[config.mk]
export PLATFORM = asap7
export DESIGN_NAME = iic_seq
export DESIGN_NICKNAME = d
export VERILOG_FILES = /design/src/rtl/iic_seq.sv
export SDC_FILE = /design/constraint.sdc
export NUM_CORES = 1
export LEC_CHECK = 0
export BUFFER_PORTS_ARGS = -buffer_cell BUFx2_ASAP7_75t_R
export CELL_PAD_IN_SITES_DETAIL_PLACEMENT = 1
export CELL_PAD_IN_SITES_GLOBAL_PLACEMENT = 1
export CORE_ASPECT_RATIO = 1.75
export CORE_UTILIZATION = 30
export CORNER = TC
export DETAILED_ROUTE_END_ITERATION = 8
export PLACE_DENSITY = 0.65
export SKIP_LAST_GASP = 1
export SYNTH_ARGS = -nofsm -noshare
export SYNTH_HDL_FRONTEND = slang
export SYNTH_SLANG_ARGS = --single-unit
export TNS_END_PERCENT = 10
[constraint.sdc]
# times in ps, capacitances in fF
create_clock -name clock -period 960 [get_ports clock]
set_input_delay 48 -clock clock [delete_from_list [all_inputs] [get_ports clock]]
set_output_delay 48 -clock clock [all_outputs]
set_load 0.5 [all_outputs]
[src/rtl/iic_seq.sv]
// Register-level transaction sequencer for iic_core: expands one write or read
// request into the start/stop/byte pulse sequence and reports completion.
module iic_seq #(
   parameter int ACCEPT_WAIT = 8,
   parameter int TIMEOUT     = 1024
) (
   input  logic       clock,
   input  logic       reset_n,
   input  logic       req_valid,
   output logic       req_ready,
   input  logic       req_rw,
   input  logic [6:0] req_dev,
   input  logic [7:0] req_reg,
   input  logic [7:0] req_wdata,
   output logic       rsp_valid,
   output logic       rsp_err,
   output logic [7:0] rsp_rdata,
   output logic       core_start,
   output logic       core_stop,
   output logic       core_rw,
   output logic [7:0] core_din,
   input  logic [7:0] core_dout,
   input  logic       core_busy
);

   localparam int LIMIT = (TIMEOUT > ACCEPT_WAIT) ? TIMEOUT : ACCEPT_WAIT;
   localparam int CW    = $clog2(LIMIT + 1);
   localparam logic [CW-1:0] ACC_LAST = CW'(ACCEPT_WAIT - 1);
   localparam logic [CW-1:0] TO_LAST  = CW'(TIMEOUT - 1);
   localparam logic [CW-1:0] CNT_ZERO = {CW{1'b0}};
   localparam logic [CW-1:0] CNT_ONE  = {{(CW-1){1'b0}}, 1'b1};

   typedef enum logic [3:0] {
      IDLE      = 4'd0,
      LAUNCH    = 4'd1,
      WAIT_ACC  = 4'd2,
      WAIT_DONE = 4'd3,
      STOP      = 4'd4,
      STOP_ACC  = 4'd5,
      STOP_DONE = 4'd6,
      ABORT     = 4'd7,
      ABORT_END = 4'd8,
      RESP      = 4'd9
   } state_t;

   state_t        state_r;
   logic [2:0]    step_r;
   logic [CW-1:0] cnt_r;
   logic          rw_r;
   logic [6:0]    dev_r;
   logic [7:0]    reg_r;
   logic [7:0]    wdata_r;
   logic          err_r;
   logic          req_ready_r;
   logic          rsp_valid_r;
   logic          rsp_err_r;
   logic [7:0]    rsp_rdata_r;
   logic          core_start_r;
   logic          core_stop_r;
   logic          core_rw_r;
   logic [7:0]    core_din_r;

   // Steps: write = A, reg, data, STOP; read = A, reg, STOP, A|1, rd-byte, STOP.
   function automatic logic step_is_stop(input logic rw, input logic [2:0] step);
      if (rw) begin
         step_is_stop = (step == 3'd2) || (step == 3'd5);
      end else begin
         step_is_stop = (step == 3'd3);
      end
   endfunction

   function automatic logic step_is_final(input logic rw, input logic [2:0] step);
      if (rw) begin
         step_is_final = (step == 3'd5);
      end else begin
         step_is_final = (step == 3'd3);
      end
   endfunction

   // Returns {core_rw, core_din} for a byte step; step 2 only launches for writes.
   function automatic logic [8:0] step_byte(input logic [2:0] step, input logic [6:0] dev,
                                            input logic [7:0] rg, input logic [7:0] wd);
      case (step)
         3'd0:    step_byte = {1'b0, dev, 1'b0};
         3'd1:    step_byte = {1'b0, rg};
         3'd2:    step_byte = {1'b0, wd};
         3'd3:    step_byte = {1'b0, dev, 1'b1};
         3'd4:    step_byte = {1'b1, 8'h00};
         default: step_byte = 9'h000;
      endcase
   endfunction

   // Sequencer state machine with all outputs registered.
   always_ff @(posedge clock or negedge reset_n) begin
      if (!reset_n) begin
         state_r      <= IDLE;
         step_r       <= 3'd0;
         cnt_r        <= CNT_ZERO;
         rw_r         <= 1'b0;
         dev_r        <= 7'h00;
         reg_r        <= 8'h00;
         wdata_r      <= 8'h00;
         err_r        <= 1'b0;
         req_ready_r  <= 1'b0;
         rsp_valid_r  <= 1'b0;
         rsp_err_r    <= 1'b0;
         rsp_rdata_r  <= 8'h00;
         core_start_r <= 1'b0;
         core_stop_r  <= 1'b0;
         core_rw_r    <= 1'b0;
         core_din_r   <= 8'h00;
      end else begin
         core_start_r <= 1'b0;
         core_stop_r  <= 1'b0;
         rsp_valid_r  <= 1'b0;
         rsp_err_r    <= 1'b0;
         case (state_r)
            IDLE: begin
               req_ready_r <= 1'b1;
               if (req_valid && req_ready_r) begin
                  req_ready_r <= 1'b0;
                  rw_r        <= req_rw;
                  dev_r       <= req_dev;
                  reg_r       <= req_reg;
                  wdata_r     <= req_wdata;
                  step_r      <= 3'd0;
                  state_r     <= LAUNCH;
               end
            end
            LAUNCH: begin
               if (!core_busy) begin
                  core_start_r            <= 1'b1;
                  {core_rw_r, core_din_r} <= step_byte(step_r, dev_r, reg_r, wdata_r);
                  cnt_r                   <= CNT_ZERO;
                  state_r                 <= WAIT_ACC;
               end
            end
            WAIT_ACC, STOP_ACC: begin
               if (core_busy) begin
                  cnt_r   <= CNT_ZERO;
                  state_r <= (state_r == WAIT_ACC) ? WAIT_DONE : STOP_DONE;
               end else if (cnt_r == ACC_LAST) begin
                  err_r   <= 1'b1;
                  cnt_r   <= CNT_ZERO;
                  state_r <= ABORT;
               end else begin
                  cnt_r <= cnt_r + CNT_ONE;
               end
            end
            WAIT_DONE: begin
               if (!core_busy) begin
                  if (core_rw_r) begin
                     rsp_rdata_r <= core_dout;
                  end
                  step_r  <= step_r + 3'd1;
                  state_r <= step_is_stop(rw_r, step_r + 3'd1) ? STOP : LAUNCH;
               end else if (cnt_r == TO_LAST) begin
                  err_r   <= 1'b1;
                  cnt_r   <= CNT_ZERO;
                  state_r <= ABORT;
               end else begin
                  cnt_r <= cnt_r + CNT_ONE;
               end
            end
            STOP: begin
               if (!core_busy) begin
                  core_stop_r <= 1'b1;
                  cnt_r       <= CNT_ZERO;
                  state_r     <= STOP_ACC;
               end
            end
            STOP_DONE: begin
               if (!core_busy) begin
                  if (step_is_final(rw_r, step_r)) begin
                     rsp_valid_r <= 1'b1;
                     rsp_err_r   <= err_r;
                     state_r     <= RESP;
                  end else begin
                     step_r  <= step_r + 3'd1;
                     state_r <= LAUNCH;
                  end
               end else if (cnt_r == TO_LAST) begin
                  err_r   <= 1'b1;
                  cnt_r   <= CNT_ZERO;
                  state_r <= ABORT;
               end else begin
                  cnt_r <= cnt_r + CNT_ONE;
               end
            end
            // Abort: one unchecked stop once the core idles, or give up silently.
            ABORT: begin
               if (!core_busy) begin
                  core_stop_r <= 1'b1;
                  state_r     <= ABORT_END;
               end else if (cnt_r == TO_LAST) begin
                  rsp_valid_r <= 1'b1;
                  rsp_err_r   <= err_r;
                  state_r     <= RESP;
               end else begin
                  cnt_r <= cnt_r + CNT_ONE;
               end
            end
            ABORT_END: begin
               rsp_valid_r <= 1'b1;
               rsp_err_r   <= err_r;
               state_r     <= RESP;
            end
            RESP: begin
               err_r       <= 1'b0;
               req_ready_r <= 1'b1;
               state_r     <= IDLE;
            end
            default: begin
               state_r <= IDLE;
            end
         endcase
      end
   end

   assign req_ready  = req_ready_r;
   assign rsp_valid  = rsp_valid_r;
   assign rsp_err    = rsp_err_r;
   assign rsp_rdata  = rsp_rdata_r;
   assign core_start = core_start_r;
   assign core_stop  = core_stop_r;
   assign core_rw    = core_rw_r;
   assign core_din   = core_din_r;

endmodule

==> key figures, run 1 <==
Outcome
  – Status: complete, no violations

Floorplanning
  – Die W: about 12 µm
  – Die area: approximately 230 µm²
  – Initial cell density of the core: between 30% and 40%
  – Core Box Area: ~170 µm²
  – Die Y: about 19 µm
  – Num rows: 64
  – Ports: just under 60

Synth
  – Avg Inst Size Synth: approximately 0.14 µm²
  – Synth warn: 1
  – Sequential area share after synthesis: 47.1%
  – Synth Flop Type: DFFASRHQNx1
  – Ys async rst share: 100%
  – Synth Cell Area: 52.3 µm²
  – Number of synthesized register bits: 65
  – Yosys cell types: 35
  – Gate Count Post-Synth: 368

STA
  – Setup TNS: 0 ps
  – Final setup vio count: 0
  – Unrepaired setup endpoints after global routing: false
  – Worst-margin pin slew: roughly 220 ps
  – Pins over their slew limit: 0
  – Tcrit/Tclk final: 40.5%
  – Clock skew: around 5.3 ps
  – Max Freq: between 2 and 3 GHz
  – Post-route minimum period: ~390 ps
  – Worst slew margin: slightly above 30%
  – Final Hold Fails: 0

Setup path
  – Startpoint types: flip-flop
  – CP max FO: 22
  – Worst r2r path cells: 6
  – Critical path required time: ~1000 ps
  – CP endpoint kind: flip-flop
  – CP Class: reg2reg
  – WP data arrival: 439 ps

Worst hold path
  – WHS Path Cells: 2
  – Worst Hold Class: in2reg

Pwr
  – Pleak: roughly 42 nW
  – Maximum VDD drop: ~1.2 mV
  – Pwr Density: ~6700 nW/µm²

Detailed routing
  – ANT nets after route: 0
  – Final WL: approximately 1200 µm
  – Vias: about 3800
  – Vias per cell: about 6
  – # DRC: 0
  – Drt wl/cell: 1.85 µm
  – Starting DRC count in detailed routing: 52
  – Pre-Repair DR Iteration Count: 4

Flow run
  – Max-Cap Viols: 0

Place
  – PortBufs: 57
  – Final HPWL DP: a little under 900 µm
  – DP Area: 61.8 µm²
  – RD Place Congestion: 0.543

Clocking
  – CTS max path bufs: 2
  – Post-CTS sizing: 0
  – Sink Count: 65
  – H-tree levels: 3
  – Root Driver: BUFx4
  – CTS buffer count: 9
  – CTS tree: built
  – Clock Latency Late Sink: between 60 and 70 ps
  – Clock transition at the registers of the reported paths: around 24 ps

Global routing
  – Grt ovf: 0
  – First-pass GRT wire length: around 1900 µm
  – Vias in the first global route: roughly 3800
  – Largest net degree at the start of global routing: 66
  – GRT Overall Usage: under 10%

Cells and area
  – # diodes: 0
  – Synth-to-Final Area Change: 24.8%
  – Finished Cell Area: approximately 65 µm²
  – Util after Layout: about two fifths
  – Layout Nets: roughly 540
  – Fraction of layout cells with a size suffix above 1: between 30% and 40%
  – Filler cells: approximately 1100
==> path summary, 6_finish.rpt <==
check                            from         end  slack [ps]
max                        state_r[3]    cnt_r[5]         571
min                        req_dev[6]    dev_r[6]           4
max reg2reg                state_r[3]    cnt_r[5]         571
min reg2reg                  cnt_r[7]    cnt_r[7]          61
max in group asynchronous     reset_n  wdata_r[3]         876
min in group asynchronous     reset_n   core_stop          26
==> what timing repair did <==
| item | in CTS | in global routing |
|---|---|---|
| setup buffers | 0 | 0 |
| endpoints found under the hold margin | 4 | 19 |
| hold buffers | 4 | 19 |
==> state kept, by name (all words and copies together), names as in the netlist <==
| register | flops |
|---|---|
| req_ready | 1 |
| reg_r | 8 |
| rsp_err | 1 |
| core_start | 1 |
| rw_r | 1 |
| core_stop | 1 |
| err_r | 1 |
| step_r | 3 |
| state_r | 4 |
| cnt_r | 11 |
| dev_r | 7 |
| rsp_valid | 1 |
| core_din | 8 |
| core_rw | 1 |
| wdata_r | 8 |
| rsp_rdata | 8 |
==> cells in the final DEF (no fill, tap or decap), types with 2 or more instances in the layout <==
master / instances
OAI21x1: 6
AND3x1: 17
OR2x2: 5
NOR2x1: 31
OR5x1: 5
AOI21x1: 6
AOI211x1: 2
AO21x1: 50
OR4x1: 2
TIEHIx1: 65
AND4x1: 9
XNOR2x2: 6
OA21x2: 13
DFFASRHQNx1: 65
BUFx8: 2
OA211x2: 2
OAI22x1: 8
NAND2x1: 22
NAND3x1: 2
BUFx2: 81
INVx1: 44
AO32x1: 3
AND2x2: 18
OA22x2: 7
OR3x1: 10
BUFx3: 2
BUFx4: 9
AND5x1: 5
==> final cells by class <==
cell class              count  area, µm²  share of cell area (%)
multi-input cells         238       24.3                    37.2
clock buffers              13       1.55                    2.37
flip-flops and latches     65       24.6                    37.7
inverters                  45       1.98                    3.04
repair buffers             82       6.01                    9.20
tie cells                  65       2.84                    4.35
clock inverters             3      0.262                   0.402
well taps                 128       3.73                    5.72
==> kinds of logic after synthesis <==
kind of cell    Yosys count  synth area share [%]
xor+xnor                  7                  2.14
flops                    65                  47.1
simple gates            129                  23.2
compound gates          101                  20.8
buf+inv                  64                  6.43
other cells               1                0.0836
fa+ha+maj                 1                 0.251
==> Yosys cell counts (8+ instances only) <==
cell type    instances  area [µm²]
DFFASRHQNx1         65        24.6
AO21x1              50        4.37
INVx1               44        1.92
NOR2x1              31        2.71
NAND2x1             22        1.92
BUFx2               19        1.39
AND2x2              18        1.57
AND3x1              17        1.49
OA21x2              13        1.33
OR3x1               10       0.875
AND4x1               9       0.919
OAI22x1              8        1.17
==> critical path, cell delays in order, from the launching register on <==
cell and delay [ps]:
DFFASRHQNx1 135, INVx1 58, OR4x1 48, AO21x2 37, AND3x1 29, NAND2x1 27
AND3x2 36
==> where the power goes <==
part	internal [mW]	switching, mW
combinational	0.110	0.108
sequential	0.122	0.0374
clock	0.0306	0.0308
total	0.263	0.176
==> layer usage <==
metal / share of wire, % / vias to the layer above / global-route usage, % / wire, µm
M3: 57 / 153 / 14.6 / 680
M2: 34 / 2083 / 11.5 / 404
M1: - / 1469 / - / -
M5: 4.1 / 0 / 2.68 / 49
M4: 4.2 / 47 / 1.58 / 50
M7: 0 / - / 0 / 0
M6: 0 / 0 / 0 / 0
==> through the flow <==
stage | setup WS (ps) | cells | power [mW] | hold WS (ps)
global placement | 584 | 600 | 0.377 | 62.8
CTS | 576 | 620 | 0.441 | 0.113
floorplan | 634 | 432 | 0.343 | 26.8
detailed placement | 579 | 600 | 0.379 | 62.9
global route | 558 | 639 | 0.458 | 0.114
finish | 571 | 639 | 0.439 | 3.81
Note: power is estimated with default switching activity, not from simulation.
==> inputs of run 2 (changes only) <==
--- a/config.mk
+++ b/config.mk
@@ -12,7 +12,7 @@
 export CORE_UTILIZATION = 30
 export CORNER = TC
 export DETAILED_ROUTE_END_ITERATION = 8
-export PLACE_DENSITY = 0.65
+export PLACE_DENSITY = 0.67
 export SKIP_LAST_GASP = 1
 export SYNTH_ARGS = -nofsm -noshare
 export SYNTH_HDL_FRONTEND = slang
==> constraint.sdc (replaced) <==
# times in ps, capacitances in fF
create_clock -name clock -period 350 [get_ports clock]
set_input_delay 17.5 -clock clock [delete_from_list [all_inputs] [get_ports clock]]
set_output_delay 17.5 -clock clock [all_outputs]
set_load 0.5 [all_outputs]
==> run 2 against run 1 <==
Design area is 7.1% higher. Clock skew is 1.3 ps lower. Core utilization is 2.7 points higher. Total power grew to 2.8 times the previous value. Setup slack worse by 560 ps. Cell count is 9.2% higher. Highest routed layer unchanged. Sequential power grew to 2.5 times the previous value. First-iteration DRC count is 120% higher. Hold slack better by 1.8 ps.
==> key figures, run 2 (synthesis gave the netlist of run 1 again) <==
Outcome
  – Status: complete, no violations

Setup path
  – Crit-path slowest cell: DFFASRHQNx1
  – CP max FO: 7
  – Startpoint types: flip-flop
  – Critical path required time: between 300 and 400 ps
  – CP endpoint kind: flip-flop
  – Critical Path, Cell by Cell: OR5x1, OR4x2, AO21x2, AND3x1, NAND2x1, AND3x2
  – Crit-path max cell delay: about 70 ps
  – WP data arrival: 383 ps
  – CP Class: reg2reg
  – Worst reg-to-reg setup slack: between 15 and 20 ps

Floorplanning
  – Initial cell density of the core: between 30 and 40%
  – Die Y: between 15 and 20 µm
  – Num rows: 64
  – Core Box Area: between 150 and 200 µm²
  – Die area: between 200 and 250 µm²
  – Ports: 58
  – Die W: ~12 µm

STA
  – Final Hold Fails: 0
  – Worst slew margin: a little over half
  – Final worst slack: ~16 ps
  – Clock skew: roughly 4.0 ps
  – Unrepaired setup endpoints after global routing: false
  – Tcrit/Tclk final: around 96%
  – Final setup vio count: 0
  – Max Freq: 2.99 GHz
  – Setup TNS: 0 ps
  – Post-route minimum period: around 330 ps
  – Worst-margin pin slew: 150 ps
  – Pins over their slew limit: 0

Clocking
  – Post-CTS setup buffer count: 0
  – Clock transition at the registers of the reported paths: between 20 and 25 ps
  – H-tree levels: 3
  – CTS max path bufs: 2
  – Clock Latency Late Sink: around 63 ps
  – Post-CTS sizing: 0
  – CTS buffer count: 9
  – CTS tree: built
  – Sink Count: 65
  – Root Driver: BUFx4

Cells and area
  – Largest register FFs: 11
  – Synth-to-Final Area Change: 33.6%
  – Layout Nets: around 600
  – Multi-input gate area: between 20 and 25 µm²
  – Most common cell after layout, fill and taps aside: BUFx2
  – Filler cells: around 1100
  – Register with the most flip-flops: cnt_r
  – Most frequent cells in the layout: BUFx2, DFFASRHQNx1, TIEHIx1, AO21x1, INVx1
  – Fraction of layout cells with a size suffix above 1: a little under two fifths
  – Storage cell area: 24.6 µm²
  – # diodes: 0

Global routing
  – Largest net degree at the start of global routing: a little under 50
  – Vias in the first global route: 4142
  – Grt ovf: 0
  – GRT Overall Usage: 6.67%
  – First-pass GRT wire length: ~2000 µm

Detailed routing
  – Final WL: ~1200 µm
  – Vias: around 4000
  – # DRC: 0
  – ANT nets after route: 0
  – Drt wl/cell: 1.76 µm
  – Starting DRC count in detailed routing: around 110
  – Pre-Repair DR Iteration Count: 3
  – Vias per cell: 5.75

Pwr
  – Pwr Density: about 18000 nW/µm²
  – Net Sw Power: about 0.50 mW
  – Combinational share of power: 54.2%
  – Maximum VDD drop: roughly 3.3 mV
  – Internal Power: roughly 0.74 mW
  – Clock group share of total power: a little over an eighth
  – Net Sw Frac: between 40 and 50%
  – Sequential share of power: between 30% and 40%
  – Pleak: about 48 nW

Place
  – Pre-CTS WS: roughly 19 ps
  – PortBufs: 57
  – RD Place Congestion: ~0.53
  – Final HPWL DP: just under 900 µm

Worst hold path
  – Worst Hold Class: in2reg

Flow run
  – Max-Cap Viols: 0
run 2: changes by cell type in the layout (fill, tap and decap cells not counted), sizes merged:
| cell | delta |
|---|---|
| INV | +2 |
| BUF | +57 |
run 2: metrics by stage:
| stage | instances | utilization (%) | power, mW | area (µm²) | hold slack, ps |
|---|---|---|---|---|---|
| floorplan | 432 | - | 0.942 | 55.1 | -3.66 |
| global placement | 615 | 36.9 | 1.06 | 63.3 | 42.1 |
| detailed placement | 615 | 36.9 | 1.07 | 63.3 | 42.4 |
| global route | 698 | 40.7 | 1.29 | 69.9 | 1.17 |
| finish | 698 | 40.7 | 1.24 | 69.9 | 5.56 |
| CTS | 698 | 40.7 | 1.25 | 69.9 | 2.34 |
run 2: metal layers:
metal	wire, µm	GRT usage (%)	share of wire (%)
M3	715	15.6	58
M4	47	1.43	3.8
M6	0	0	0
M5	49	2.76	4.0
M7	0	0	0
M2	418	12.2	34
run 2: area by class of cell:
class | instances | share of cell area, %
Sequential cell | 65 | 35.2
Timing Repair Buffer | 141 | 15.3
Clock inverter | 5 | 0.646
Tap cell | 128 | 5.34
Tie cell | 65 | 4.07
Multi-Input combinational cell | 238 | 34.7
Clock buffer | 11 | 1.86
Inverter | 45 | 2.84
run 2: power by group through the flow:
stage / Clock [mW] / Sequential [mW] / Combinational [mW]
floorplan: 0 / 0.398 / 0.544
global placement: 0 / 0.409 / 0.651
detailed placement: 0 / 0.411 / 0.659
CTS: 0.168 / 0.405 / 0.674
global route: 0.175 / 0.410 / 0.707
finish: 0.164 / 0.404 / 0.671
run 2: final timing paths:
check | depth (start not counted) | from | end
setup / recovery | 6 | cnt_r[2] | cnt_r[5]
hold reg to reg | 1 | cnt_r[7] | cnt_r[7]
setup reg to reg | 6 | cnt_r[2] | cnt_r[5]
hold / removal | 4 | req_wdata[1] | wdata_r[1]
min in group asynchronous | 4 | reset_n | reg_r[3]
max in group asynchronous | 4 | reset_n | rsp_rdata[4]
run 2: timing repair:
action / in CTS / in global routing
hold buffers: 67 / 0
setup endpoints to repair: 0 / 0
endpoints found under the hold margin: 65 / 0
run 2: worst max-delay path: cells and delay by family, from the launching register on:
| family | cells | cell delay [ps] |
|---|---|---|
| DFF | 1 | 70 |
| AOI/OAI and AO/OA | 1 | 41 |
| and+or+nand+nor | 5 | 207 |
==> inputs of run 3 (changes only) <==
--- a/config.mk
+++ b/config.mk
@@ -8,11 +8,12 @@
 export BUFFER_PORTS_ARGS = -buffer_cell BUFx2_ASAP7_75t_R
 export CELL_PAD_IN_SITES_DETAIL_PLACEMENT = 1
 export CELL_PAD_IN_SITES_GLOBAL_PLACEMENT = 1
-export CORE_ASPECT_RATIO = 1.75
+export CORE_ASPECT_RATIO = 1.25
 export CORE_UTILIZATION = 30
 export CORNER = TC
 export DETAILED_ROUTE_END_ITERATION = 8
 export PLACE_DENSITY = 0.67
+export RECOVER_POWER = 50
 export SKIP_LAST_GASP = 1
 export SYNTH_ARGS = -nofsm -noshare
 export SYNTH_HDL_FRONTEND = slang
==> run 3 against run 2 <==
Flip-flop and latch count unchanged. Via count up 1.7%. Sequential share of layout area down 0.12 points. Clock power about the same. Setup slack better by 1.8 ps. Register-to-register slack better by 2 ps. Cell count down 1.4%. Global-route usage down 0.15 points. Largest power group unchanged.
==> key figures, run 3 (synthesis gave the netlist of run 1 again) <==
Clocking
  – Clock Latency Late Sink: ~64 ps
  – CTS max path bufs: 2
  – CTS buffer count: 9
  – Sink Count: 65
  – H-tree levels: 3
  – Root Driver: BUFx4
  – CTS tree: built
  – Clock transition at the registers of the reported paths: 25 ps
  – Post-CTS setup buffer count: 0

Cells and area
  – Storage cell area: about 25 µm²
  – Synth-to-Final Area Change: 34.1%
  – Filler cells: approximately 1100
  – Fraction of layout cells with a size suffix above 1: approximately 39%
  – Largest register FFs: 11
  – Multi-input gate area: around 24 µm²
  – Most frequent cells in the layout: BUFx2, DFFASRHQNx1, TIEHIx1, AO21x1, INVx1
  – Finished Cell Area: approximately 70 µm²
  – # diodes: 0
  – Register with the most flip-flops: cnt_r
  – Most common cell after layout, fill and taps aside: BUFx2
  – Layout Nets: 611

Detailed routing
  – Starting DRC count in detailed routing: 70
  – # DRC: 0
  – M3 wire len: about 640 µm
  – Final WL: roughly 1200 µm
  – ANT nets after route: 0
  – Vias per cell: just under 6
  – M2 Wirelength: roughly 450 µm
  – Vias: approximately 4000
  – Pre-Repair DR Iteration Count: 4
  – M4 WL post-DR: 65 µm
  – Drt wl/cell: around 1.7 µm

Place
  – Final HPWL DP: about 840 µm
  – RD Place Congestion: 0.536
  – DP Area: approximately 63 µm²
  – PortBufs: between 50 and 60

Pwr
  – Overall Power: 1.24 mW
  – Pleak: 48.4 nW
  – Maximum VDD drop: about 3 mV
  – Pwr Density: between 15000 and 20000 nW/µm²

Setup path
  – Crit-path max cell delay: 69 ps
  – CP endpoint kind: flip-flop
  – WP data arrival: around 380 ps
  – Critical Path, Cell by Cell: OR5x1, OR4x2, AO21x2, AND3x1, NAND2x1, AND3x2
  – CP startpoint: cnt_r[2]
  – CP Class: reg2reg
  – Reg-to-reg critical path startpoint: cnt_r[2]
  – CP max FO: 7
  – Startpoint types: flip-flop
  – Critical path required time: 398 ps
  – Crit-path slowest cell: DFFASRHQNx1

Global routing
  – M2 layer usage reported by global route: around 14%
  – First-pass GRT wire length: 1960 µm
  – GRT Overall Usage: 6.51%
  – Grt ovf: 0
  – M4 usage: about 1.9%
  – Largest net degree at the start of global routing: between 40 and 50
  – Global routing usage on M3: a little over an eighth
  – Vias in the first global route: ~4000
  – Busiest grt layer: M2

Floorplanning
  – Die W: approximately 14 µm
  – Num rows: 54
  – Initial cell density of the core: a little under a third
  – Die area: 232 µm²
  – Ports: 58
  – Core Box Area: around 170 µm²
  – Die Y: around 17 µm

STA
  – Unrepaired setup endpoints after global routing: false
  – Pins over their slew limit: 0
  – Final setup vio count: 0
  – Clock skew: 3.81 ps
  – Tcrit/Tclk final: 95.0%
  – Worst-margin pin slew: about 170 ps
  – Setup TNS: 0 ps
  – Final Hold Fails: 0
  – Post-route minimum period: 333 ps
  – Max Freq: around 3 GHz
  – Hold_ws: 3.20 ps
  – Worst slew margin: between 40% and 50%

Outcome
  – Status: complete, no violations

Worst hold path
  – Worst Hold Class: in2reg
  – Critical hold path startpoint: req_valid

Flow run
  – Max-Cap Viols: 0
run 3: changes by cell type in the layout (fill, tap and decap cells not counted):
cell	before	now
BUFx2	124	132
INVx4	3	0
CKINVDCx6p67	0	1
INVx3	1	2
BUFx6f	3	1
BUFx3	14	18
INVx5	0	2
BUFx8	1	0
run 3: where the power goes:
part	internal (mW)	switching (mW)
Combinational	0.336	0.327
Clock	0.0687	0.0940
Sequential	0.334	0.0801
Total	0.739	0.501
run 3: cell type report:
class                      count  share of cell area, %
clock buffer                  10                   1.60
clock inverter                 6                   1.16
inverter                      45                   2.83
multi-input combinational    238                   34.6
sequential                    65                   35.1
tap                          108                   4.49
tie                           65                   4.05
timing repair buffer         151                   16.2
run 3: per-stage QoR:
stage / cells / utilization, % / worst slack [ps]
floorplan: 432 / - / 23.6
global placement: 598 / 36.7 / 27.7
detailed placement: 598 / 36.7 / 21.2
CTS: 682 / 40.7 / 17.0
global route: 688 / 40.9 / 6.87
finish: 688 / 40.9 / 17.5
run 3: worst paths after layout:
kind | to | slack [ps] | cells after the start
max | cnt_r[5] | 17 | 6
min | req_ready | 3 | 4
max reg2reg | cnt_r[5] | 17 | 6
min reg2reg | cnt_r[7] | 61 | 1
max in group asynchronous | state_r[0] | 205 | 4
min in group asynchronous | err_r | 13 | 3
run 3: worst max-delay path: cells and delay by family (launching register included):
| family | cells | cell delay [ps] |
|---|---|---|
| flops | 1 | 69 |
| simple gates | 5 | 204 |
| compound gates | 1 | 40 |
run 3: routing by layer:
| metal | up-vias | share of wire [%] |
|---|---|---|
| M6 | 0 | 0 |
| M3 | 150 | 54 |
| M2 | 2278 | 38 |
| M1 | 1607 | - |
| M4 | 46 | 5.5 |
| M7 | - | 0 |
| M5 | 0 | 3.1 |
run 3: what timing repair did:
action                                  in CTS  in global routing
endpoints found under the setup margin       0                  0
resized for setup                            0                  0
hold endpoints to repair                    69                  6
hold buffers                                68                  6
